<file path="src/rtl/blt_update_sched.sv">
// Branch lookup table update scheduler: round-robin arbiter, small FIFO,
// single-port drain and table flush sequencing.
module blt_update_sched #(
  parameter int ADDR_WIDTH = 16,
  parameter int DEPTH      = 4,
  parameter int DEPTH_LOG2 = 2
) (
  input  logic                  clk,
  input  logic                  reset,
  input  logic                  req0_valid,
  output logic                  req0_ready,
  input  logic [ADDR_WIDTH-1:0] req0_key,
  input  logic [ADDR_WIDTH-1:0] req0_val,
  input  logic                  req0_hit,
  input  logic                  req1_valid,
  output logic                  req1_ready,
  input  logic [ADDR_WIDTH-1:0] req1_key,
  input  logic [ADDR_WIDTH-1:0] req1_val,
  input  logic                  req1_hit,
  input  logic                  inhibit,
  input  logic                  flush_req,
  output logic                  flush_ack,
  output logic                  blt_write,
  output logic [ADDR_WIDTH-1:0] blt_write_key,
  output logic [ADDR_WIDTH-1:0] blt_write_val,
  output logic                  blt_hit,
  output logic                  blt_reset,
  output logic [DEPTH_LOG2:0]   count
);

  typedef enum logic [1:0] {
    S_RUN,
    S_FLUSH,
    S_ACK
  } state_e;

  localparam logic [DEPTH_LOG2:0]   FULL    = (DEPTH_LOG2+1)'(DEPTH);
  localparam logic [DEPTH_LOG2:0]   CNT_ONE = (DEPTH_LOG2+1)'(1);
  localparam logic [DEPTH_LOG2-1:0] PTR_ONE = DEPTH_LOG2'(1);

  state_e state_q, state_d;

  logic [ADDR_WIDTH-1:0] key_mem [DEPTH];
  logic [ADDR_WIDTH-1:0] val_mem [DEPTH];
  logic [DEPTH-1:0]      hit_mem;

  logic [DEPTH_LOG2-1:0] rd_ptr_q, wr_ptr_q;
  logic [DEPTH_LOG2:0]   count_q, count_d;
  logic                  rr_q;

  logic                  wr_q, hit_q, rst_q, ack_q;
  logic [ADDR_WIDTH-1:0] key_q, val_q;

  logic                  run, open, drain_ok;
  logic                  gnt0, gnt1, acc0, acc1, acc;
  logic                  pop, bypass, push;
  logic [ADDR_WIDTH-1:0] in_key, in_val;
  logic                  in_hit;

  assign run      = (state_q == S_RUN);
  assign open     = run & ~flush_req & (count_q != FULL);
  assign drain_ok = run & ~flush_req & ~inhibit;

  assign gnt0 = req0_valid & (~req1_valid | ~rr_q);
  assign gnt1 = req1_valid & (~req0_valid | rr_q);

  assign req0_ready = open & gnt0;
  assign req1_ready = open & gnt1;

  assign acc0 = req0_valid & req0_ready;
  assign acc1 = req1_valid & req1_ready;
  assign acc  = acc0 | acc1;

  assign in_key = acc1 ? req1_key : req0_key;
  assign in_val = acc1 ? req1_val : req0_val;
  assign in_hit = acc1 ? req1_hit : req0_hit;

  // An empty FIFO forwards the accepted entry straight to the table port.
  assign pop    = drain_ok & (count_q != '0);
  assign bypass = drain_ok & (count_q == '0) & acc;
  assign push   = acc & ~bypass;

  always_comb begin
    count_d = count_q;
    if (push & ~pop) begin
      count_d = count_q + CNT_ONE;
    end else if (pop & ~push) begin
      count_d = count_q - CNT_ONE;
    end
  end

  always_comb begin
    state_d = state_q;
    case (state_q)
      S_RUN:   if (flush_req) state_d = S_FLUSH;
      S_FLUSH: state_d = S_ACK;
      S_ACK:   state_d = S_RUN;
      default: state_d = S_RUN;
    endcase
  end

  always_ff @(posedge clk) begin
    if (push) begin
      key_mem[wr_ptr_q] <= in_key;
      val_mem[wr_ptr_q] <= in_val;
      hit_mem[wr_ptr_q] <= in_hit;
    end
  end

  always_ff @(posedge clk) begin
    if (reset) begin
      state_q  <= S_RUN;
      rr_q     <= 1'b0;
      rd_ptr_q <= '0;
      wr_ptr_q <= '0;
      count_q  <= '0;
      wr_q     <= 1'b0;
      key_q    <= '0;
      val_q    <= '0;
      hit_q    <= 1'b0;
      rst_q    <= 1'b0;
      ack_q    <= 1'b0;
    end else begin
      state_q <= state_d;
      if (acc) rr_q <= ~rr_q;
      if (state_q == S_FLUSH) begin
        rd_ptr_q <= '0;
        wr_ptr_q <= '0;
        count_q  <= '0;
      end else begin
        if (push) wr_ptr_q <= wr_ptr_q + PTR_ONE;
        if (pop)  rd_ptr_q <= rd_ptr_q + PTR_ONE;
        count_q <= count_d;
      end
      wr_q <= pop | bypass;
      if (pop) begin
        key_q <= key_mem[rd_ptr_q];
        val_q <= val_mem[rd_ptr_q];
        hit_q <= hit_mem[rd_ptr_q];
      end else if (bypass) begin
        key_q <= in_key;
        val_q <= in_val;
        hit_q <= in_hit;
      end
      rst_q <= (state_q == S_FLUSH);
      ack_q <= (state_q == S_ACK);
    end
  end

  assign blt_write     = wr_q;
  assign blt_write_key = key_q;
  assign blt_write_val = val_q;
  assign blt_hit       = hit_q;
  assign blt_reset     = rst_q;
  assign flush_ack     = ack_q;
  assign count         = count_q;

endmodule

</file>
<file path="config.mk">
export PLATFORM = ihp-sg13g2
export DESIGN_NAME = blt_update_sched
export DESIGN_NICKNAME = d
export VERILOG_FILES = /design/src/rtl/blt_update_sched.sv
export SDC_FILE = /design/constraint.sdc
export NUM_CORES = 1
export LEC_CHECK = 0
export BUFFER_PORTS_ARGS = -buffer_cell sg13g2_buf_4
export CORE_MARGIN = 20
export CORE_UTILIZATION = 50
export CTS_CLUSTER_SIZE = 5
export DETAILED_ROUTE_END_ITERATION = 7
export GPL_TIMING_DRIVEN = 0
export PLACE_DENSITY = 0.69
export SYNTH_ARGS = -nofsm -noshare
export SYNTH_HDL_FRONTEND = slang
export SYNTH_SLANG_ARGS = --single-unit
</file>
<file path="constraint.sdc">
create_clock -name clk -period 1.6 [get_ports clk]
set_input_delay 0.48 -clock clk [delete_from_list [all_inputs] [get_ports clk]]
set_output_delay 0.48 -clock clk [all_outputs]
set_load 0.01 [all_outputs]
</file>
* Word-level counts from Yosys, hierarchy flattened
Memory sizes are Yosys's and may differ from the RTL's. A register that Yosys moved wholly into a read port is not among the register bits.
Cells that the tools add are included.
** Cells by class
- Add/subtract/negate cells :: 4
- $lt $le $gt $ge :: 3
- Eq/ne operators :: 4
- Muxes and demuxes :: 24
- Bitwise gates (word level) :: 27
- Reductions and logical operators :: 7
** Operator list (count)
- 2-to-1 mux 16 bit :: 6
- bitwise AND 1 bit :: 15
- 2-to-1 mux 2 bit :: 5
- inverter 1 bit :: 8
- 2-to-1 mux 1 bit :: 7
- less-than comparator 2 x 3 -> 1 bit (second input constant) :: 2
- 2-to-1 mux 3 bit :: 2
- adder 2 x 1 -> 2 bit (second input constant) :: 2
- bitwise mux 4 bit :: 1
- OR 1 bit :: 4
- case mux 2 bit (2 select lines) :: 1
- nonzero test 2 bit :: 2
- adder 3 x 1 -> 3 bit (second input constant) :: 1
- logical NOT 3 bit :: 1
- inequality test 3 bit (second input constant) :: 1
- nonzero test 3 bit :: 1
- subtractor 3 x 1 -> 3 bit (second input constant) :: 1
- binary-select mux 1 bit (select 2 bit) :: 1
- demux 1 bit (select 2 bit) :: 1
- == test 2 x 1 -> 1 bit (second input constant) :: 1
- == test 2 bit (second input constant) :: 1
- >= comparator 2 x 1 -> 1 bit (second input constant) :: 1
- logical NOT 2 bit :: 1
- inequality test 2 bit (second input constant) :: 1
- other kinds (2) :: 2
** Storage, ports and cells
- Flip-flop bits (word level) :: 50
- Bits in writable memories :: 128
- Bits of input ports :: 72
- Memories :: 2
** Memory list
- key_mem :: words 4, width 16, read ports 1, clocked after memory_dff 1, write ports 1, RTL line 43 : logic [ADDR_WIDTH-1:0] key_mem [DEPTH];
- val_mem :: words 4, width 16, read ports 1, clocked after memory_dff 1, write ports 1, RTL line 44 : logic [ADDR_WIDTH-1:0] val_mem [DEPTH];

* Logic depth before layout (Yosys ltp)
Gate-level depths: netlist of the first run.
- Depth in word-level cells :: 13
- Gate-level depth with buffers :: 10
- Gate-level depth less buffers :: 5

* Worst setup path after synthesis of the first run
Ideal clock, no wire load.
- Kind :: input to output
- Start :: input flush_req
- End :: output req1_ready
- Arrival :: 1039 ps
- Required time :: 1120 ps
- Path slack :: 81 ps
- Stages :: 5
- Buffers on the path :: 2
- Cell sequence :: or3_1 a21oi_1 and3_1 buf_4 buf_8
** Between the ends
- Longest elaborated chain between the ends :: 4
** Ends and longest elaborated chain
- start, declared :: RTL line 21 : input logic flush_req,
- inverter 1 bit :: RTL line 61 : assign open = run & ~flush_req & (count_q != FULL);
- bitwise AND 1 bit (2 in series) :: RTL line 61
- bitwise AND 1 bit :: RTL line 68 : assign req1_ready = open & gnt1;
- end, declared :: RTL line 16 : output logic req1_ready,
No other way between the ends.

* Final worst setup path of the first run
- Start :: register state_q[0]
- End :: output req1_ready
** Between the ends
- Longest elaborated chain between the ends :: 4
** Ends and longest elaborated chain
- start, declared :: RTL line 41 : state_e state_q, state_d;
- start signal, assigned :: RTL line 124 : state_q <= state_d;
- logical NOT 2 bit :: RTL line 60 : assign run = (state_q == S_RUN);
- bitwise AND 1 bit (2 in series) :: RTL line 61
- bitwise AND 1 bit :: RTL line 68
No other way between the ends.

==> impl_metrics.json, run 1 <==
{
  "clock-root-buffer": "buf_8",
  "port-buffer-count": 111,
  "die_area_um2": 47300,
  "seqPwrFrac_pct": 56.4,
  "hold_class": "register to register",
  "finalCritPeriodShare_pct": 103,
  "report.final.hold_viol_count": 0,
  "dp_cells": 1108,
  "drc": 0,
  "drive_gt1_share_pct": 24.5,
  "fmax_mhz": 607,
  "die_w_um": 218,
  "numClockSinks": 180,
  "drt_wl_total_mm": 33.6,
  "syn_area_per_cell_um2": 20.4,
  "gp_congestion": 0.526,
  "clock_skew_ns": 0.00504,
  "crit_arrival_ns": 1.17,
  "ir_drop_uv": 70400,
  "grt_max_degree": 17,
  "multiInputGateArea_um2": 5380,
  "p_sw_share_pct": 17.7,
  "finalInstanceArea_um2": 21100,
  "io_pins": 113,
  "hpwl_mm": 25.5,
  "start_kind": "register",
  "clk_transition_reported_paths_ns": 0.03,
  "grt_pass1_vias": 6986,
  "core_um2": 30800,
  "end_kind": "output pin",
  "postRouteAntennaNets": 0,
  "avgViaCountPerCell": 5.50,
  "area_growth_pct": 33.8,
  "clock_latency_ns": 0.37,
  "yosysSeqAreaShare_pct": 56.0,
  "nNetsFinal": 1247,
  "combPwrFrac_pct": 10.1,
  "min_period_ns": 1.65,
  "grtUsageTotal_pct": 9.48,
  "wl_metal4_um": 907,
  "final.setup.tns_ns": -0.0462,
  "violations": "fanout limit, setup timing",
  "p_clk_share_pct": 33.4,
  "worst_pin_slew_ns": 0.289,
  "critPathKind": "register to output pin",
  "worst_slack_ns": -0.0462,
  "antenna-diode-count": 0,
  "final_cells": 1185,
  "drtIter0Drc": 271,
  "place_area_um2": 19000,
  "ys_ff_latch": 180,
  "postCtsHoldBufs": 0,
  "start_util_pct": 51.2,
  "overflow": 0,
  "drt-pass1-iter-count": 5,
  "cts_tree": "done",
  "wl_metal3_mm": 14.4,
  "power_density_nw_per_um2": 631,
  "max_cap_viol_count": 0,
  "synthCells": 772,
  "wire_per_inst_um": 28.4,
  "vias": 6519,
  "clk_path_buf_depth": 3,
  "ys.warnings.count": 1,
  "die_h_um": 218,
  "synthDistinctLibCells": 35,
  "cts_buffers": 49,
  "cp_max_fo": 3,
  "antenna_found_initial": 0,
  "seq_area_um2": 8830,
  "p_leak_nw": 781,
  "status": "finished, violations left",
  "rows": 46,
  "p_sw_mw": 2.36,
  "drv_fanout": 1,
  "taps": 0,
  "synth_area_um2": 15800,
  "drt-metal2-wl_mm": 18.4,
  "cp.required_ns": 1.12,
  "grt_pass1_wl_mm": 51.1,
  "grt_setup_unrepaired": "yes",
  "p_int_mw": 10.9,
  "maxSlewHeadroom_pct": 88.5,
  "n_fill_cell": 1437,
  "setup_violations": 1,
  "drv_slew": 0,
  "htreeDepth": 5
}
stage by stage:
stage / utilization [%] / hold slack (ns) / total power, mW / worst slack [ns]
detailed placement: 61.7 / 0.275 / 8.85 / -0.650
global route: 68.4 / 0.260 / 13.8 / -0.142
global placement: 60.6 / 0.271 / 8.77 / -0.229
finish: 68.4 / 0.279 / 13.3 / -0.0462
CTS: 67.8 / 0.255 / 13.3 / -0.111
floorplan: - / 0.262 / 8.37 / 0.0814
path summary, 6_finish.rpt:
| kind | from | endpoint | cells after the start | slack, ns |
|---|---|---|---|---|
| worst max-delay path | state_q[0]$_SDFFE_PP0P_ | req1_ready | 6 | -0.05 |
| worst min-delay path | hit_mem[1]$_DFFE_PP_ | hit_mem[1]$_DFFE_PP_ | 2 | 0.28 |
| worst max register to register | state_q[0]$_SDFFE_PP0P_ | val_mem[1][8]$_DFFE_PP_ | 11 | 0.05 |
| worst min register to register | hit_mem[1]$_DFFE_PP_ | hit_mem[1]$_DFFE_PP_ | 2 | 0.28 |
worst max-delay path, stage by stage (launching register included):
cell	delay [ns]
dfrbpq_2	0.18
or3_1	0.16
a21oi_2	0.08
and3_1	0.16
buf_8	0.09
buf_16	0.07
buf_16	0.06
what timing repair did:
action                     in CTS  in global routing
setup buffers                  36                  6
pin swaps                       5                 17
setup endpoints to repair     160                154
gates resized for setup        48                 39
cell usage after synthesis:
library cell | count | share of area (%)
a21oi_1 | 7 | 0.40
a21oi_2 | 1 | 0.092
a221oi_1 | 1 | 0.092
a22oi_1 | 33 | 2.3
and2_1 | 1 | 0.058
and3_1 | 3 | 0.24
and4_1 | 1 | 0.092
buf_1 | 12 | 0.55
buf_16 | 7 | 2.0
buf_2 | 7 | 0.40
buf_4 | 10 | 0.92
buf_8 | 23 | 3.4
dfrbpq_1 | 180 | 56
inv_1 | 75 | 2.6
mux2_1 | 8 | 0.92
mux2_2 | 26 | 3.3
mux4_1 | 33 | 8.0
nand2_1 | 131 | 6.0
nand2_2 | 7 | 0.48
nand2b_1 | 2 | 0.12
nand3b_1 | 1 | 0.081
nand4_1 | 5 | 0.35
nor2_1 | 12 | 0.55
nor2_2 | 1 | 0.069
nor2b_1 | 1 | 0.058
nor3_1 | 4 | 0.23
nor3_2 | 1 | 0.10
nor4_1 | 3 | 0.21
nor4_2 | 1 | 0.14
o21ai_1 | 167 | 9.6
or2_1 | 1 | 0.058
or3_1 | 1 | 0.081
tiehi | 1 | 0.046
xnor2_1 | 4 | 0.37
xor2_1 | 1 | 0.092
layer usage:
layer   track usage, %  part of all wire, %
Metal3            14.9                   43
Metal2            23.9                   55
Metal4           0.167                  2.7
Metal5               0                0.059
power by group through the flow:
stage,Clock (mW),Sequential [mW],Combinational (mW)
finish,4.45,7.51,1.35
global route,4.69,7.57,1.50
CTS,4.49,7.51,1.33
detailed placement,0,7.57,1.29
global placement,0,7.55,1.22
floorplan,0,7.48,0.885
layout make-up:
cell class	count	share of cell area (%)
Timing Repair Buffer	175	11.5
Buffer	57	5.55
Sequential cell	180	41.9
Clock buffer	49	7.14
Clock inverter	12	0.310
Inverter	75	1.94
Tie cell	180	6.20
Multi-Input combinational cell	457	25.5
cell usage in the layout (no fill, tap or decap), drive strengths merged:
cell,instances
nor4,4
nor2b,1
a221oi,1
and3,3
nand2b,2
buf,281
and4,1
nor3,5
dfrbpq,180
a22oi,33
or2,1
and2,1
o21ai,167
mux4,33
tiehi,180
nor2,13
or3,1
nand2,138
nand3b,1
xor2,1
mux2,34
a21oi,8
xnor2,4
inv,87
nand4,5
flip-flops by register name, summed over array words and instances (netlist names), named ones only:
signal,cells
blt_write_val,16
flush_ack,1
count,3
blt_hit,1
wr_ptr_q,2
rr_q,1
val_mem,64
hit_mem,4
key_mem,64
blt_write_key,16
rd_ptr_q,2
blt_reset,1
blt_write,1
state_q,2
cells by family after synthesis:
logic type / share of synthesized area (%)
DFF: 56.0
and+or+nand+nor: 8.95
muxes: 12.2
AOI/OAI and AO/OA: 12.5
xor gates and xnor gates: 0.461
buffers and inverters: 9.92
other: 0.0461
Power figures use the tool's default switching activity.
==> run 2, diff against run 1 <==
Settings changed: RECOVER_POWER set to 25.
==> run 2 against run 1 <==
- the run still ends with fanout limit, setup timing unresolved
- wire length about the same
- flip-flop and latch count unchanged
- core utilization down 0.47 points
- sequential share of layout area up 0.29 points
- via count up 0.89%
- power down 0.17%
- non-clock buffer count unchanged
- cell count unchanged
- die area unchanged
- register-to-register slack worse by 0.04 ns
- critical endpoint unchanged
- largest cell class unchanged
- largest power group unchanged
==> impl_metrics.json, run 2 (synthesis gave the netlist of run 1 again) <==
{
  "reg_top3": "key_mem (64), val_mem (64)",
  "grt_pass1_vias": 6986,
  "max_cap_viol_count": 0,
  "die_w_um": 218,
  "clk_transition_reported_paths_ns": 0.03,
  "gp_congestion": 0.526,
  "maxSlewHeadroom_pct": 88.5,
  "core_um2": 30800,
  "wire_per_inst_um": 28.4,
  "cts_tree": "done",
  "critPathKind": "register to output pin",
  "clk_path_buf_depth": 3,
  "power_density_nw_per_um2": 635,
  "p_leak_nw": 781,
  "drt-pass1-iter-count": 5,
  "hpwl_mm": 25.5,
  "final_cell_mix": "tiehi, dfrbpq_1, o21ai_1, nand2_1, buf_4",
  "grt_pass1_wl_mm": 51.1,
  "drv_fanout": 1,
  "worst_pin_slew_ns": 0.289,
  "finalCritPeriodShare_pct": 103,
  "multiInputGateArea_um2": 5370,
  "cts_buffers": 49,
  "die_area_um2": 47300,
  "clock_skew_ns": 0.00482,
  "antenna-diode-count": 0,
  "finalInstanceArea_um2": 20900,
  "clock-root-buffer": "buf_8",
  "cp.required_ns": 1.12,
  "nNetsFinal": 1247,
  "grtUsageTotal_pct": 9.48,
  "place_area_um2": 19000,
  "avgViaCountPerCell": 5.55,
  "port-buffer-count": 111,
  "final_common_cell": "tiehi",
  "fin_util_pct": 68.0,
  "worst_slack_ns": -0.0474,
  "report.final.hold_viol_count": 0,
  "ir_drop_uv": 70900,
  "overflow": 0,
  "numClockSinks": 180,
  "violations": "fanout limit, setup timing",
  "end_kind": "output pin",
  "seq_area_um2": 8830,
  "drc": 0,
  "die_h_um": 218,
  "hold_class": "input port to register",
  "start_kind": "register",
  "drt_wl_total_mm": 33.7,
  "place_ws_ns": -0.650,
  "setup_violations": 1,
  "min_period_ns": 1.65,
  "io_pins": 113,
  "n_fill_cell": 1451,
  "postRouteAntennaNets": 0,
  "clock_latency_ns": 0.37,
  "start_util_pct": 51.2,
  "area_growth_pct": 32.8,
  "drv_slew": 0,
  "status": "finished, violations left",
  "cp_max_fo": 3,
  "drive_gt1_share_pct": 21.4,
  "taps": 0,
  "vias": 6577,
  "crit_arrival_ns": 1.17,
  "htreeDepth": 5,
  "grt_max_degree": 17,
  "grt_setup_unrepaired": "yes",
  "drtIter0Drc": 304,
  "total_power_mw": 13.3,
  "fmax_mhz": 607,
  "antenna_found_initial": 0,
  "rows": 46
}
[run 2: power breakdown]
group          total, mW  switching, mW  internal (mW)
combinational       1.33          0.627          0.700
clock               4.45           1.46           2.99
sequential          7.51          0.270           7.24
[run 2: final cells by class]
type	instances	share of cell area, %
Timing Repair Buffer	175	10.9
Clock inverter	12	0.312
Tie cell	180	6.24
Clock buffer	49	7.18
Inverter	75	1.95
Multi-Input combinational cell	457	25.7
Sequential cell	180	42.2
Buffer	57	5.58
[run 2: metrics by stage]
step                      hold WS (ns)  setup TNS, ns  instances
after floorplan                  0.262              0        951
after global placement           0.271         -14.44       1062
after CTS                        0.255         -0.126       1181
final                            0.278        -0.0474       1185
after global routing             0.258          -6.28       1185
after detailed placement         0.275         -77.89       1108
[run 2: timing repair]
action | 4_1_cts | 5_1_grt
pin swaps | 5 | 17
setup endpoints to repair | 160 | 154
cloned | 0 | 0
gates resized for setup | 48 | 39
hold buffers | 0 | 0
setup buffers | 36 | 6
[run 2: worst max-delay path, cell delays in order, from the launching register on]
cell and delay [ns]:
dfrbpq_2 0.18, or3_1 0.16, a21oi_2 0.08, and3_1 0.16, buf_8 0.09, buf_16 0.07, buf_16 0.06
[run 2: worst paths after layout]
check,from,end,slack (ns),cells past startpoint
worst min-delay path,flush_req,state_q[0]$_SDFFE_PP0P_,0.28,3
worst max register to register,state_q[0]$_SDFFE_PP0P_,val_mem[1][8]$_DFFE_PP_,0.01,11
worst min register to register,hit_mem[1]$_DFFE_PP_,hit_mem[1]$_DFFE_PP_,0.28,2
worst max-delay path,state_q[0]$_SDFFE_PP0P_,req1_ready,-0.05,6
[run 2: routing by layer]
| layer | global-route usage (%) | vias to the layer above | routed length [um] |
|---|---|---|---|
| Metal3 | 14.9 | 136 | 14400 |
| Metal1 | - | 3472 | - |
| Metal4 | 0.167 | 4 | 796 |
| Metal5 | 0 | - | 53 |
| Metal2 | 23.9 | 2965 | 18400 |
==> run 3, diff against run 2 <==
Settings changed: GPL_TIMING_DRIVEN 0 to not set.
==> run 3 against run 2 <==
- the flow finishes with violations (fanout limit)
- combinational power is 7% lower
- clock skew hardly changed
- die area stayed put
- power is 0.71% lower
- setup slack better by 0.11 ns
- highest routed layer is now Metal4
==> impl_metrics.json, run 3 (synthesis gave the netlist of run 1 again) <==
{
  "status": "finished, violations left",
  "violations": "fanout limit",
  "drt-pass1-iter-count": 4,
  "cts_tree": "done",
  "vias": 6342,
  "total_power_mw": 13.2,
  "worst_slack_ns": 0.0660,
  "die_area_um2": 47300,
  "area_growth_pct": 28.8,
  "place_ws_ns": -0.109,
  "end_kind": "output pin",
  "cts_buffers": 49,
  "fmax_mhz": 652,
  "overflow": 0,
  "hold_depth": 2,
  "rows": 46,
  "max_cap_viol_count": 0,
  "clock_skew_ns": 0.00443,
  "dp_cells": 1105,
  "min_from": "reset",
  "grt_max_degree": 17,
  "n_fill_cell": 1471,
  "cp_max_fo": 3,
  "gp_congestion": 0.532,
  "setup_violations": 0,
  "postCtsHoldBufs": 0,
  "htreeDepth": 5,
  "clock_latency_ns": 0.37,
  "grt_pass1_vias": 6678,
  "die_w_um": 218,
  "wl_metal4_um": 128,
  "min_period_ns": 1.53,
  "taps": 0,
  "drv_fanout": 1,
  "clk_path_buf_depth": 3,
  "ff2ff_setup_slack_ns": 0.14,
  "antenna-diode-count": 0,
  "nNetsFinal": 1232,
  "numClockSinks": 180,
  "antenna_found_initial": 0,
  "clk_transition_reported_paths_ns": 0.03,
  "final_cell_mix": "tiehi, dfrbpq_1, o21ai_1, nand2_1, buf_4",
  "drt-metal2-wl_mm": 15.2,
  "reg_top3": "key_mem (64), val_mem (64)",
  "whs_endpoint": "flush_ack$_SDFF_PP0_",
  "seq_area_um2": 8830,
  "fin_util_pct": 65.9,
  "grt_setup_unrepaired": "yes",
  "critical-path-max-stage-delay_ns": 0.18,
  "avgViaCountPerCell": 5.42,
  "multiInputGateArea_um2": 5360,
  "grtUsageTotal_pct": 8.07,
  "wl_metal3_mm": 13.0,
  "rr_worst_depth": 9,
  "maxUsedRoutingLayer": "Metal4",
  "core_um2": 30800,
  "drt_wl_total_mm": 28.4,
  "final.setup.tns_ns": 0,
  "worst_pin_slew_ns": 0.309,
  "drive_gt1_share_pct": 19.7,
  "maxSlewHeadroom_pct": 87.7,
  "final_common_cell": "tiehi",
  "die_h_um": 218,
  "critPathKind": "register to output pin",
  "drtIter0Drc": 213,
  "finalCritPeriodShare_pct": 95.9,
  "port-buffer-count": 112,
  "report.final.hold_viol_count": 0,
  "reg2reg_from": "state_q[0]$_SDFFE_PP0P_",
  "drv_slew": 0,
  "timing.rr.end": "val_mem[3][6]$_DFFE_PP_",
  "crit_arrival_ns": 1.05,
  "io_pins": 113,
  "hold_class": "input port to register",
  "wire_per_inst_um": 24.2,
  "drc": 0,
  "hpwl_mm": 21.5,
  "ir_drop_uv": 7570,
  "start_kind": "register",
  "cp_slowest_cell": "dfrbpq_2",
  "postRouteAntennaNets": 0,
  "p_leak_nw": 805,
  "start_util_pct": 51.2,
  "final_cells": 1170,
  "critPathBufInv": 1,
  "worstPathCellList": "or3_1 > a21oi_2 > and3_2 > buf_8",
  "grt_pass1_wl_mm": 44.7,
  "clock-root-buffer": "buf_8",
  "critical-path-top-delay-family": "simple AND/OR/NAND/NOR gates",
  "power_density_nw_per_um2": 650,
  "cp.required_ns": 1.12
}
==> run 3: cell types whose count changed in the layout (fill, tap and decap cells not counted), sizes merged <==
| cell | previous run | this run |
|---|---|---|
| buf | 265 | 250 |
==> run 3: area by class of cell <==
class                      count  area share (%)
clock buffer                  49            7.41
clock inverter                12           0.322
inverter                      75            2.01
multi-input combinational    457            26.4
sequential                   180            43.5
tie                          180            6.44
timing repair buffer         217            13.9
==> run 3: stage by stage <==
| stage | hold WS (ns) | area, um2 |
|---|---|---|
| after global routing | 0.259 | 20300 |
| after global placement | 0.270 | 18900 |
| after floorplan | 0.262 | 17100 |
| final | 0.279 | 20300 |
| after CTS | 0.264 | 20500 |
| after detailed placement | 0.277 | 18900 |
==> run 3: worst max-delay path by stage <==
stage | start | cells past startpoint | end
floorplan | flush_req | 5 | req1_ready
global placement | flush_req | 6 | req1_ready
detailed placement | flush_req | 8 | blt_write_val[12]$_SDFFE_PP0P_
CTS | state_q[1]$_SDFFE_PP0P_ | 5 | req1_ready
global route | state_q[0]$_SDFFE_PP0P_ | 4 | req1_ready
finish | state_q[0]$_SDFFE_PP0P_ | 4 | req1_ready
==> run 3: timing repair <==
action | in CTS | in global routing
setup buffers | 5 | 0
pin swaps | 2 | 2
gates resized for setup | 6 | 1
setup endpoints to repair | 2 | 2
==> run 3: routing by layer <==
metal	global-route usage, %	vias to the layer above
Metal3	13.6	39
Metal2	19.3	2861
Metal4	0	0
Metal1	-	3442
Metal5	0	-
==> run 3: power breakdown <==
group	internal, mW	switching, mW
clock network	2.99	1.44
logic	0.657	0.587
registers	7.24	0.278
